===== src/rtl/if_id_queue.sv =====
// if_id_queue: IF/ID fetch queue with FIFO order, flush and decoded register fields; IF_ID_BYPASS_EN adds same-cycle empty-queue bypass
package if_id_queue_pkg;
   typedef logic [2:0] lc3b_reg;
endpackage

module if_id_queue
   import if_id_queue_pkg::*;
#(
   parameter int DEPTH = 2
) (
   input  logic                         clk,
   input  logic                         reset,
   input  logic                         enq_valid,
   input  logic [15:0]                  enq_pc,
   input  logic [15:0]                  enq_instr,
   output logic                         enq_ready,
   input  logic                         flush,
   input  logic                         deq_ready,
   output logic                         deq_valid,
   output logic [15:0]                  deq_pc,
   output logic [15:0]                  deq_instr,
   output lc3b_reg                      deq_src1,
   output lc3b_reg                      deq_src2,
   output lc3b_reg                      deq_dest,
   output logic [$clog2(DEPTH+1)-1:0]   count
);
   localparam int AW = $clog2(DEPTH);
   localparam int CW = $clog2(DEPTH+1);
   logic [AW-1:0] head_q, head_d, tail_q, tail_d;
   logic [CW-1:0] count_q, count_d;
   logic [15:0]   pc_mem_q    [DEPTH];
   logic [15:0]   instr_mem_q [DEPTH];
   logic          empty, bypass, mem_enq, mem_deq;
   logic [15:0]   head_pc, head_instr;
   logic [3:0]    op;
   // Head selection: stored entry, or the incoming fetch when bypassing an empty queue
   always_comb begin
      empty = count_q == '0;
`ifdef IF_ID_BYPASS_EN
      bypass     = ~reset & empty & enq_valid & ~flush;
      head_pc    = bypass ? enq_pc : pc_mem_q[head_q];
      head_instr = bypass ? enq_instr : instr_mem_q[head_q];
`else
      bypass     = 1'b0;
      head_pc    = pc_mem_q[head_q];
      head_instr = instr_mem_q[head_q];
`endif
   end
   // Handshakes and next pointer/count state; a consumed bypass entry never touches storage
   always_comb begin
      enq_ready = count_q != CW'(DEPTH);
      deq_valid = ~flush & (~empty | bypass);
      mem_deq   = ~flush & ~empty & deq_ready;
      mem_enq   = ~flush & enq_valid & enq_ready & ~(bypass & deq_ready);
      head_d    = flush ? '0 : head_q + AW'(mem_deq);
      tail_d    = flush ? '0 : tail_q + AW'(mem_enq);
      count_d   = flush ? '0 : count_q + CW'(mem_enq) - CW'(mem_deq);
   end
   // Pointer and occupancy registers
   always_ff @(posedge clk or posedge reset) begin
      if (reset) begin
         head_q  <= '0;
         tail_q  <= '0;
         count_q <= '0;
      end else begin
         head_q  <= head_d;
         tail_q  <= tail_d;
         count_q <= count_d;
      end
   end
   // Entry storage is left unreset; invalid heads are masked to zero at the outputs
   always_ff @(posedge clk) begin
      if (mem_enq) begin
         pc_mem_q[tail_q]    <= enq_pc;
         instr_mem_q[tail_q] <= enq_instr;
      end
   end
   // Masked head outputs and register-field decode; stores read their source from [11:9]
   always_comb begin
      deq_pc    = deq_valid ? head_pc : 16'h0000;
      deq_instr = deq_valid ? head_instr : 16'h0000;
      op        = deq_instr[15:12];
      deq_dest  = deq_instr[11:9];
      deq_src1  = deq_instr[8:6];
      deq_src2  = (op == 4'b0011 || op == 4'b0111 || op == 4'b1011) ? deq_instr[11:9] : deq_instr[2:0];
      count     = count_q;
   end
endmodule

===== config.mk =====
export PLATFORM = ihp-sg13g2
export DESIGN_NAME = if_id_queue
export DESIGN_NICKNAME = d
export VERILOG_FILES = /design/src/rtl/if_id_queue.sv
export SDC_FILE = /design/constraint.sdc
export NUM_CORES = 1
export LEC_CHECK = 0
export BUFFER_PORTS_ARGS = -buffer_cell sg13g2_buf_4
export CAP_MARGIN = 25
export CORE_UTILIZATION = 50
export CTS_BUF_LIST = sg13g2_buf_4
export DETAILED_ROUTE_END_ITERATION = 10
export PLACE_DENSITY = 0.78
export SYNTH_ARGS = -nofsm -noshare
export SYNTH_HDL_FRONTEND = slang
export SYNTH_SLANG_ARGS = --single-unit

===== constraint.sdc =====
create_clock -name clk -period 1.1 [get_ports clk]
set_clock_uncertainty 0.2 [all_clocks]
set_input_delay 0.055 -clock clk [delete_from_list [all_inputs] [get_ports clk]]
set_output_delay 0.055 -clock clk [all_outputs]
set_load 0.01 [all_outputs]

# Yosys cells after proc, flatten, opt, wreduce, memory -nomap -nowiden
# Memory sizes are Yosys's and may differ from the RTL's.
# Cells that the tools add are included.
[word_totals]
mem_bits_rw = 64
reg_bits = 4
input_bits = 37
wordCells = 30
memories = 2
output_inout_bits = 45
latch_bits = 0
mem_bits_ro = 0
[memory_table]
columns = ["memory", "depth", "word_bits", "read_ports", "rd_ports_with_merged_regs", "write_ports", "line", "text"]
rows = [
  ["instr_mem_q", 2, 16, 1, 0, 1, "32", "logic [15:0] instr_mem_q [DEPTH];"],
  ["pc_mem_q", 2, 16, 1, 0, 1, "31", "logic [15:0] pc_mem_q [DEPTH];"],
]
[classes]
mux = 8
n_bitwise = 6
shift = 0
div = 0
reduce_logical = 3
magnitude_cmp = 0
multipliers = 0
add_sub_neg = 4
eq_ne = 4
[op_table]
columns = ["cell", "n"]
rows = [
  ["16-bit two-way mux", 2],
  ["1-bit AND", 4],
  ["4-bit by 2-bit == test with 1-bit output, second input constant", 1],
  ["4-bit by 3-bit == test with 1-bit output, second input constant", 1],
  ["4-bit == test, second input constant", 1],
  ["1-bit two-way mux", 4],
  ["3-bit two-way mux", 1],
  ["1-bit adder", 2],
  ["2-bit by 1-bit adder with 2-bit output", 1],
  ["2-bit logical NOT", 1],
  ["1-bit logical OR", 2],
  ["2-bit two-way mux", 1],
  ["2-bit inequality test, second input constant", 1],
  ["1-bit inverter", 2],
  ["2-bit by 1-bit subtractor with 2-bit output", 1],
]

# Longest topological paths before layout
# Gate-level depths: netlist of the first run.
[depth]
depth_word = 8
ltp_mapped = 7
depth_no_buf = 5

# Worst setup path after synthesis of the first run
# No wires, ideal clock.
[synth_path]
path_kind = "register to register"
start = "reg count_q[0], in the netlist count[0]"
end = "mem instr_mem_q[0][12]"
synth_period_minus_slack_ns = 1.274
arrival_ns = 0.952
path_stages_with_launch = 6
slack_ns = -0.174
n_path_buf = 1
path_cell_list = "dfrbpq_1 > nand2b_2 > nand2_2 > nor3_2 > buf_8 > mux2_1"
[synth_between]
elab_chain_cells = 4
[synth_lines]
columns = ["element", "line", "text"]
rows = [
  ["from (decl)", "30", "logic [CW-1:0] count_q, count_d;"],
  ["from (signal assigned)", "68", "count_q <= count_d;"],
  ["2-bit inequality test", "51", "enq_ready = count_q != CW'(DEPTH);"],
  ["named net enq_ready", "16", "output logic enq_ready,"],
  ["1-bit AND", "54", "mem_enq = ~flush & enq_valid & enq_ready & ~(bypass & deq_ready);"],
  ["1-bit two-way mux", "73", "if (mem_enq) begin"],
  ["1-bit two-way mux (implied by the code)", "75", "instr_mem_q[tail_q] <= enq_instr;"],
  ["to (decl)", "32", ""],
]
# The timed path passes the listed nets, and every way through them passes these cells.

# Final worst setup path of the first run
[layout_path]
start = "reg head_q"
end = "out deq_src2[1]"
[layout_between]
elab_chain_cells = 6
[layout_lines]
columns = ["element", "line", "text"]
rows = [
  ["from (decl)", "29", "logic [AW-1:0] head_q, head_d, tail_q, tail_d;"],
  ["from (signal assigned)", "62", "head_q <= '0;"],
  ["from (signal assigned)", "66", "head_q <= head_d;"],
  ["memory read 2 x 16 bit *", "n/a", ""],
  ["16-bit two-way mux *", "81", "deq_instr = deq_valid ? head_instr : 16'h0000;"],
  ["4-bit by 2-bit == test with 1-bit output / 4-bit by 3-bit == test with 1-bit output (equally long branches)", "85", "deq_src2 = (op == 4'b0011 || op == 4'b0111 || op == 4'b1011) ? deq_instr[11:9] : deq_instr[2:0];"],
  ["1-bit logical OR (2 in series)", "85", ""],
  ["3-bit two-way mux *", "85", ""],
  ["to (decl)", "23", "output lc3b_reg deq_src2,"],
]
# Every way passes the cells marked *; elsewhere a longest branch is shown, timed or not.

==> flow_summary.yaml, run 1 <==
logic_synthesis:
  syn_inst: 278
  synth_commonest_cells: "mux2_1, dfrbpq_1, a21oi_1"
  yosysMostFrequentCell: "mux2_1"
  yosysSeqAreaShare_pct: 56.6
  synth.area.top_cells: "dfrbpq_1, mux2_1, a21oi_1, nor2b_1, nor2_1"
  synth.avg_cell_area_sq_um: 21.2
  ys_warn_count: 1
  ys_types: 24
  yosysTopAreaCellShare_pct: 56.6
  ys_ff_latch: 68
  synthFlopType: "dfrbpq_1"
  synth_top_area_cell: "dfrbpq_1"
  synth_area_sq_um: 5890
final_layout:
  diodes: 0
  drive_above_1_share_pct: 33.2
  nets: 554
  fillers: 369
  final_cells: 530
  area_growth_pct: 61.3
sta:
  slew_headroom_pct: 92.0
  rsz0062_at_grt: "true"
  layout_setup_ws_ns: -0.432
  drv_fanout: 1
  setup_tns_ns: -21.09
  setup_viol: 106
  finalCritPeriodShare_pct: 139
  layout_min_cycle_time_ns: 1.53
  max_freq_mhz: 653
  hold_viol_final: 0
  worst_slew_pin_slew_ns: 0.201
  final_max_slew_viol_count: 0
detailed_routing:
  wl_metal3_mm: 4.81
  drc: 0
  dr_total_vias: 2645
  wl_per_cell_microns: 23.9
  routed-wl-metal4_microns: 260
  drt-pass1-iter-count: 4
  via_per_inst: 4.99
  metal2_length_mm: 7.62
  drt_iter0_drc: 154
  antenna_left: 0
  wirelength_mm: 12.7
cts:
  clock-root-buffer: "buf_4"
  path_clk_slew_ns: 0.04
  cts_made_buffers: 17
  cts-htree-levels: 4
  clk_latency_ns: 0.28
  clock-sinks: 68
  cts_tree: "built"
  cts_buffer_depth: 2
grt:
  grtUsageTotal_pct: 8.39
  antenna_found_initial: 0
  grt_max_degree: 17
  overflow: 0
  grt_pass1_wl_mm: 18.6
  grt_pass1_vias: 2791
die:
  core_sq_um: 11400
  start_util_pct: 51.5
  ios: 82
  die-width_microns: 144
  n_tap_cell: 0
  fp-row-count: 28
  chipHeight_microns: 144
  die-area_sq_um: 20600
placed_design:
  dpl.hpwl_mm: 8.78
  post-place-cells: 453
  io_buffers: 81
  routabilityCongestion: 0.527
setup_path:
  cp-end-kind: "primary output"
  cp_slowest_cell: "dfrbpq_2"
  crit_path_cell_trace: "buf_2, mux2_1, nand4_1, buf_4, mux2_1, buf_4"
  startpoint_type: "flip-flop"
  arrival_ns: 1.28
  critPathMaxFanout: 4
  crit_required_ns: 0.84
  critical_path_class: "reg2out"
  slowest_delay_ns: 0.21
outcome:
  status: "finished with violations"
  violations: "fanout limit, setup timing"
power:
  powerDensity_nw_per_um2: 754
  leakagePower_uw: 0.232
  vdd_drop_max_uv: 9380
hold_path:
  hp-class: "in2reg"
run:
  maxCapViolations: 0
## per-layer routing
| layer | vias up | part of all wire, % | GRT usage, % |
|---|---|---|---|
| Metal1 | 1425 | - | - |
| Metal4 | 0 | 2.0 | 0 |
| Metal2 | 1180 | 60 | 23.4 |
| Metal3 | 40 | 38 | 11.6 |
| Metal5 | - | 0 | 0 |
## power breakdown
| part | switching (uW) | internal, uW |
|---|---|---|
| logic | 513 | 989 |
| clock network | 616 | 603 |
| registers | 241 | 4190 |
| total | 1370 | 5780 |
## kinds of logic (layout without fill, tap and decap cells)
family	count (synthesis)	after routing	synth area share, %
and+or+nand+nor	76	76	11.1
xor gates and xnor gates	2	2	0.493
DFF	68	68	56.6
other	1	64	0.123
buffers and inverters	27	216	4.41
muxes	72	72	22.3
AOI/OAI and AO/OA	32	32	4.99
## timing repair
| item | CTS | global route |
|---|---|---|
| endpoints found under the hold margin | 72 | 0 |
| setup endpoints to repair | 104 | 107 |
| gates resized for setup | 43 | 48 |
| pin swaps | 5 | 14 |
| gates cloned | 0 | 0 |
| setup buffers | 2 | 6 |
| hold buffers | 37 | 0 |
## critical path: cells and delay by family, from the launching register on
family                 cells  cell delay [ns]
and+or+nand+nor            1             0.19
muxes                      2             0.28
buffers and inverters      3             0.31
DFF                        1             0.21
## through the flow
step,setup slack [ns],utilization (%),hold WS [ns],power [uW],instance area [sq um]
after CTS,-0.425,79.2,0.0451,7020,9060
after floorplan,-0.149,-,-0.0923,5160,6420
after global routing,-0.504,83.0,0.106,7460,9490
after global placement,-0.105,68.9,0.0526,5580,7870
final,-0.432,83.0,0.108,7150,9490
after detailed placement,-0.149,68.9,0.0533,5650,7870
## final cells by class
| type | instances | area (sq um) | area share (%) |
|---|---|---|---|
| multi-input cells | 182 | 2380 | 25.1 |
| clock inverters | 15 | 81.6 | 0.860 |
| tie cells | 64 | 464 | 4.89 |
| flip-flops and latches | 68 | 3340 | 35.2 |
| clock buffers | 17 | 247 | 2.60 |
| inverters | 4 | 23.6 | 0.249 |
| repair buffers | 180 | 2960 | 31.2 |
## final timing paths
| path | start | end | slack, ns | cells past startpoint |
|---|---|---|---|---|
| max | head_q$_DFF_PP0_ | deq_src2[1] | -0.43 | 6 |
| min | flush | instr_mem_q[1][10]$_DFFE_PP_ | 0.11 | 6 |
| max reg2reg | count[1]$_DFF_PP0_ | pc_mem_q[0][4]$_DFFE_PP_ | -0.17 | 7 |
| min reg2reg | pc_mem_q[0][0]$_DFFE_PP_ | pc_mem_q[0][0]$_DFFE_PP_ | 0.12 | 1 |
| max in group asynchronous | reset | tail_q$_DFF_PP0_ | 0.44 | 3 |
| min in group asynchronous | reset | head_q$_DFF_PP0_ | 0.24 | 3 |
## state kept, by name, indices dropped and copies added, names as in the netlist
signal / flops
pc_mem_q: 32
count: 2
head_q: 1
instr_mem_q: 32
tail_q: 1
## placed cells by master (no fill, tap or decap), types with 2 or more instances in the layout
cell | synthesis | routed
nor2b_1 | 28 | 17
nand4_1 | 3 | 3
buf_2 | 3 | 9
nand2_1 | 3 | 2
mux2_2 | 2 | 2
buf_4 | 0 | 95
and2_1 | 4 | 3
xor2_1 | 2 | 2
nor2b_2 | 0 | 11
buf_8 | 4 | 31
nand2_2 | 1 | 2
dfrbpq_2 | 0 | 3
dfrbpq_1 | 68 | 65
tiehi | 1 | 64
nor2_1 | 30 | 19
buf_16 | 0 | 6
buf_1 | 16 | 19
nor2_2 | 0 | 11
a21oi_1 | 31 | 30
mux2_1 | 70 | 70
inv_1 | 4 | 18
dlygate4sd3_1 | 0 | 37
Power figures use the tool's default switching activity.
==> run 2: changes to the inputs <==
--- a/config.mk
+++ b/config.mk
@@ -7,10 +7,10 @@
 export LEC_CHECK = 0
 export BUFFER_PORTS_ARGS = -buffer_cell sg13g2_buf_4
 export CAP_MARGIN = 25
-export CORE_UTILIZATION = 50
-export CTS_BUF_LIST = sg13g2_buf_4
+export CORE_UTILIZATION = 49
+export CTS_BUF_LIST = sg13g2_buf_16
 export DETAILED_ROUTE_END_ITERATION = 10
-export PLACE_DENSITY = 0.78
+export PLACE_DENSITY = 0.77
 export SYNTH_ARGS = -nofsm -noshare
 export SYNTH_HDL_FRONTEND = slang
 export SYNTH_SLANG_ARGS = --single-unit
==> flow_summary.yaml, run 2 (synthesis gave the netlist of run 1 again) <==
outcome:
  status: "finished with violations"
  violations: "fanout limit, setup timing"
cts:
  clock-root-buffer: "buf_16"
  cts_buffer_depth: 2
  cts-htree-levels: 4
  path_clk_slew_ns: 0.02
  cts_made_buffers: 17
  clock-sinks: 68
  clk_latency_ns: 0.22
  cts_tree: "built"
die:
  die-area_sq_um: 20900
  n_tap_cell: 0
  ios: 82
  core_sq_um: 11500
  chipHeight_microns: 145
  die-width_microns: 145
  fp-row-count: 28
  start_util_pct: 51.0
placed_design:
  post-place-cells: 449
  dpl.hpwl_mm: 8.60
  routabilityCongestion: 0.546
  io_buffers: 81
setup_path:
  critPathMaxFanout: 5
  cp_slowest_cell: "dfrbpq_2"
  crit_required_ns: 0.84
  startpoint_type: "flip-flop"
  rrSetupSlack_ns: -0.27
  critical_path_class: "reg2out"
  cp-end-kind: "primary output"
  arrival_ns: 1.23
  slowest_delay_ns: 0.22
  crit_path_cell_trace: "mux2_2, nand4_1, nand4_1, buf_4, mux2_1, buf_4"
grt:
  grt_pass1_vias: 3060
  grt_pass1_wl_mm: 21.7
  grtUsageTotal_pct: 9.34
  overflow: 0
  antenna_found_initial: 0
  grt_max_degree: 17
sta:
  setup_tns_ns: -23.92
  layout_min_cycle_time_ns: 1.49
  worst_slew_pin_slew_ns: 0.164
  layout_setup_ws_ns: -0.389
  max_freq_mhz: 672
  setup_viol: 106
  slew_headroom_pct: 93.5
  drv_fanout: 1
  finalCritPeriodShare_pct: 135
  hold_viol_final: 0
  final_max_slew_viol_count: 0
  rsz0062_at_grt: "true"
detailed_routing:
  metal2_length_mm: 9.60
  drt-pass1-iter-count: 4
  drt_iter0_drc: 210
  wl_per_cell_microns: 31.1
  routed-wl-metal4_microns: 934
  wirelength_mm: 16.9
  drc: 0
  dr_total_vias: 3039
  wl_metal3_mm: 6.33
  antenna_left: 0
  via_per_inst: 5.60
power:
  vdd_drop_max_uv: 14700
  powerDensity_nw_per_um2: 892
  finalPower_uw: 9500
  switching_power_uw: 1910
  clkPwrFrac_pct: 34.0
  pwr-share-seq_pct: 47.3
  p_int_uw: 7590
  switching_share_pct: 20.1
  leakagePower_uw: 0.217
  combPwrFrac_pct: 18.6
final_layout:
  most-common-layout-cells: "mux2_1, dfrbpq_1, tiehi"
  fillers: 225
  nets: 567
  area_growth_pct: 81.0
  diodes: 0
  drive_above_1_share_pct: 36.8
  layout_commonest_cell: "mux2_1"
  final_cells: 543
run:
  maxCapViolations: 0
hold_path:
  hp-class: "in2reg"
run 2: cell types whose count changed in the layout (fill, tap and decap cells not counted), sizes merged:
cell	before	now
buf	160	174
dlygate4sd3	37	36
run 2: per-stage QoR:
stage | worst slack, ns | hold WS, ns | utilization (%) | instance area (sq um)
final | -0.389 | 0.0658 | 92.4 | 10700
after global routing | -0.474 | 0.0715 | 92.4 | 10700
after CTS | -0.308 | 0.0297 | 86.9 | 10000
after detailed placement | -0.122 | 0.0535 | 68.0 | 7840
after global placement | -0.120 | 0.0527 | 68.0 | 7840
after floorplan | -0.149 | -0.0923 | - | 6420
run 2: power groups by stage:
stage | clock [uW] | combinational, uW | sequential [uW]
final | 3230 | 1770 | 4500
after detailed placement | 0 | 1160 | 4450
after CTS | 3200 | 1470 | 4440
after floorplan | 0 | 793 | 4370
after global routing | 3360 | 1900 | 4550
after global placement | 0 | 1140 | 4430
run 2: per-layer routing:
| metal | vias up | track usage, % | part of all wire [%] |
|---|---|---|---|
| Metal1 | 1455 | - | - |
| Metal2 | 1452 | 24.4 | 57 |
| Metal3 | 132 | 13.8 | 38 |
| Metal4 | 0 | 0.502 | 5.5 |
| Metal5 | - | 0 | 0 |
run 2: path summary, 6_finish.rpt:
path,start,end,cells after the start
setup / recovery,head_q$_DFF_PP0_,deq_src2[1],6
hold / removal,flush,instr_mem_q[0][0]$_DFFE_PP_,4
setup reg to reg,count[0]$_DFF_PP0_,pc_mem_q[0][15]$_DFFE_PP_,7
hold reg to reg,instr_mem_q[1][12]$_DFFE_PP_,instr_mem_q[1][12]$_DFFE_PP_,1
max in group asynchronous,reset,tail_q$_DFF_PP0_,3
min in group asynchronous,reset,count[0]$_DFF_PP0_,3
run 2: layout make-up:
| type | instances | area [sq um] | area share (%) |
|---|---|---|---|
| tie cells | 64 | 464 | 4.36 |
| repair buffers | 193 | 3520 | 33.0 |
| flip-flops and latches | 68 | 3340 | 31.3 |
| inverters | 4 | 27.2 | 0.255 |
| clock buffers | 17 | 771 | 7.24 |
| multi-input cells | 182 | 2450 | 23.0 |
| clock inverters | 15 | 81.6 | 0.766 |
run 2: critical path, delay by kind of cell, from the launching register on:
kind / cells / cell delay [ns]
mux: 2 / 0.35
buf+inv: 2 / 0.23
flops: 1 / 0.22
simple gates: 2 / 0.21
run 2: what timing repair did:
action                                  in CTS  in global routing
hold endpoints to repair                    72                  0
hold buffers                                36                  0
cloned                                       0                  0
pin swaps                                   10                 19
endpoints found under the setup margin     101                109
setup buffers                               16                 21
gates resized for setup                     90                 76
==> run 3: changes to the inputs <==
--- a/config.mk
+++ b/config.mk
@@ -7,6 +7,7 @@
 export LEC_CHECK = 0
 export BUFFER_PORTS_ARGS = -buffer_cell sg13g2_buf_4
 export CAP_MARGIN = 25
+export CORE_ASPECT_RATIO = 1.5
 export CORE_UTILIZATION = 49
 export CTS_BUF_LIST = sg13g2_buf_16
 export DETAILED_ROUTE_END_ITERATION = 10
==> flow_summary.yaml, run 3 (synthesis gave the netlist of run 1 again) <==
outcome:
  status: "finished with violations"
  violations: "fanout limit, setup timing"
grt:
  grtUsageTotal_pct: 8.84
  grt_pass1_wl_mm: 20.4
  busiest_layer: "Metal2"
  grt_util_metal2_pct: 26.4
  antenna_found_initial: 0
  grt_pass1_vias: 2899
  grt_max_degree: 17
  use_metal3_pct: 10.9
  overflow: 0
  use_metal4_pct: 0.135
placed_design:
  dpl.hpwl_mm: 8.74
  routabilityCongestion: 0.555
  post-place-cells: 447
  io_buffers: 81
  post-place-ws_ns: -0.133
detailed_routing:
  wl_per_cell_microns: 27.1
  drt-pass1-iter-count: 4
  drt_iter0_drc: 162
  antenna_left: 0
  via_per_inst: 5.26
  drc: 0
  dr_total_vias: 2767
  wirelength_mm: 14.2
cts:
  cts_buffer_depth: 2
  cts-htree-levels: 4
  cts_tree: "built"
  path_clk_slew_ns: 0.02
  clk_latency_ns: 0.21
  cts_made_buffers: 17
  clock-root-buffer: "buf_16"
  clock-sinks: 68
sta:
  finalCritPeriodShare_pct: 132
  rsz0062_at_grt: "true"
  drv_fanout: 1
  max_freq_mhz: 689
  layout_setup_ws_ns: -0.352
  slew_headroom_pct: 92.4
  final_max_slew_viol_count: 0
  layout_min_cycle_time_ns: 1.45
  setup_viol: 105
  worst_slew_pin_slew_ns: 0.191
  hold_viol_final: 0
hold_path:
  min_delay_path_depth: 4
  hp-class: "in2reg"
die:
  die-area_sq_um: 21100
  start_util_pct: 50.1
  ios: 82
  die-width_microns: 124
  core_sq_um: 11700
  n_tap_cell: 0
  fp-row-count: 35
  chipHeight_microns: 169
run:
  maxCapViolations: 0
final_layout:
  drive_above_1_share_pct: 35.6
  nets: 553
  final_cells: 526
  final_util_pct: 87.6
  fillers: 313
  diodes: 0
  area_growth_pct: 74.9
  seqCellArea_sq_um: 3340
  most-common-layout-cells: "mux2_1, buf_4, dfrbpq_1"
  layout_commonest_cell: "mux2_1"
  multi_input_area_sq_um: 2410
power:
  vdd_drop_max_uv: 5840
  powerDensity_nw_per_um2: 897
  finalPower_uw: 9230
  leakagePower_uw: 0.232
setup_path:
  startpoint_type: "flip-flop"
  ff2ff_path_depth: 7
  cp-end-kind: "primary output"
  critPathMaxFanout: 4
  arrival_ns: 1.20
  crit_required_ns: 0.84
  critical_path_class: "reg2out"
## run 3: changes by cell type in the layout (fill, tap and decap cells not counted), sizes merged
cell | previous run | this run
inv | 19 | 16
buf | 174 | 160
## run 3: where the power goes
group / total (uW) / switching (uW) / internal [uW]
combinational: 1610 / 571 / 1040
clock: 3160 / 905 / 2260
sequential: 4460 / 254 / 4210
total: 9230 / 1730 / 7500
## run 3: final cells by class
class / count / area share [%]
clock buffers: 17 / 7.49
clock inverters: 12 / 0.634
inverters: 4 / 0.264
multi-input cells: 182 / 23.4
flip-flops and latches: 68 / 32.4
tie cells: 64 / 4.51
repair buffers: 179 / 31.3
## run 3: metal layers
layer   part of all wire [%]  vias to the layer above  wire length (microns)
Metal4                   2.4                        0                    344
Metal2                    64                     1286                   9150
Metal3                    33                       58                   4750
Metal5                     0                        -                      0
Metal1                     -                     1423                      -
## run 3: timing repair
item | in CTS | in global routing
hold buffers | 36 | 0
resized for setup | 57 | 52
endpoints found under the setup margin | 100 | 108
endpoints found under the hold margin | 72 | 0
pin swaps | 11 | 13
setup buffers | 19 | 6
## run 3: path summary, 6_finish.rpt
path | from | end | slack [ns]
max | head_q$_DFF_PP0_ | deq_src2[1] | -0.35
min | flush | instr_mem_q[0][0]$_DFFE_PP_ | 0.05
max reg2reg | count[0]$_DFF_PP0_ | pc_mem_q[0][12]$_DFFE_PP_ | -0.18
min reg2reg | instr_mem_q[0][8]$_DFFE_PP_ | instr_mem_q[0][8]$_DFFE_PP_ | 0.12
max in group asynchronous | reset | head_q$_DFF_PP0_ | 0.36
min in group asynchronous | reset | count[1]$_DFF_PP0_ | 0.31
## run 3: critical path: stages, from the launching register on
cell and delay (ns):
dfrbpq_2 0.21, buf_8 0.09, mux2_1 0.15, nand4_1 0.17, buf_4 0.13, mux2_1 0.16, buf_8 0.08
## run 3: stage by stage
step | cell area, sq um | setup TNS (ns) | hold WS, ns
after floorplan | 6420 | -4.66 | -0.0923
after global placement | 7880 | -2.21 | 0.00832
after detailed placement | 7880 | -3.32 | 0.0173
after CTS | 9920 | -14.66 | 0.0294
after global routing | 10300 | -23.60 | 0.0409
final | 10300 | -18.42 | 0.0491
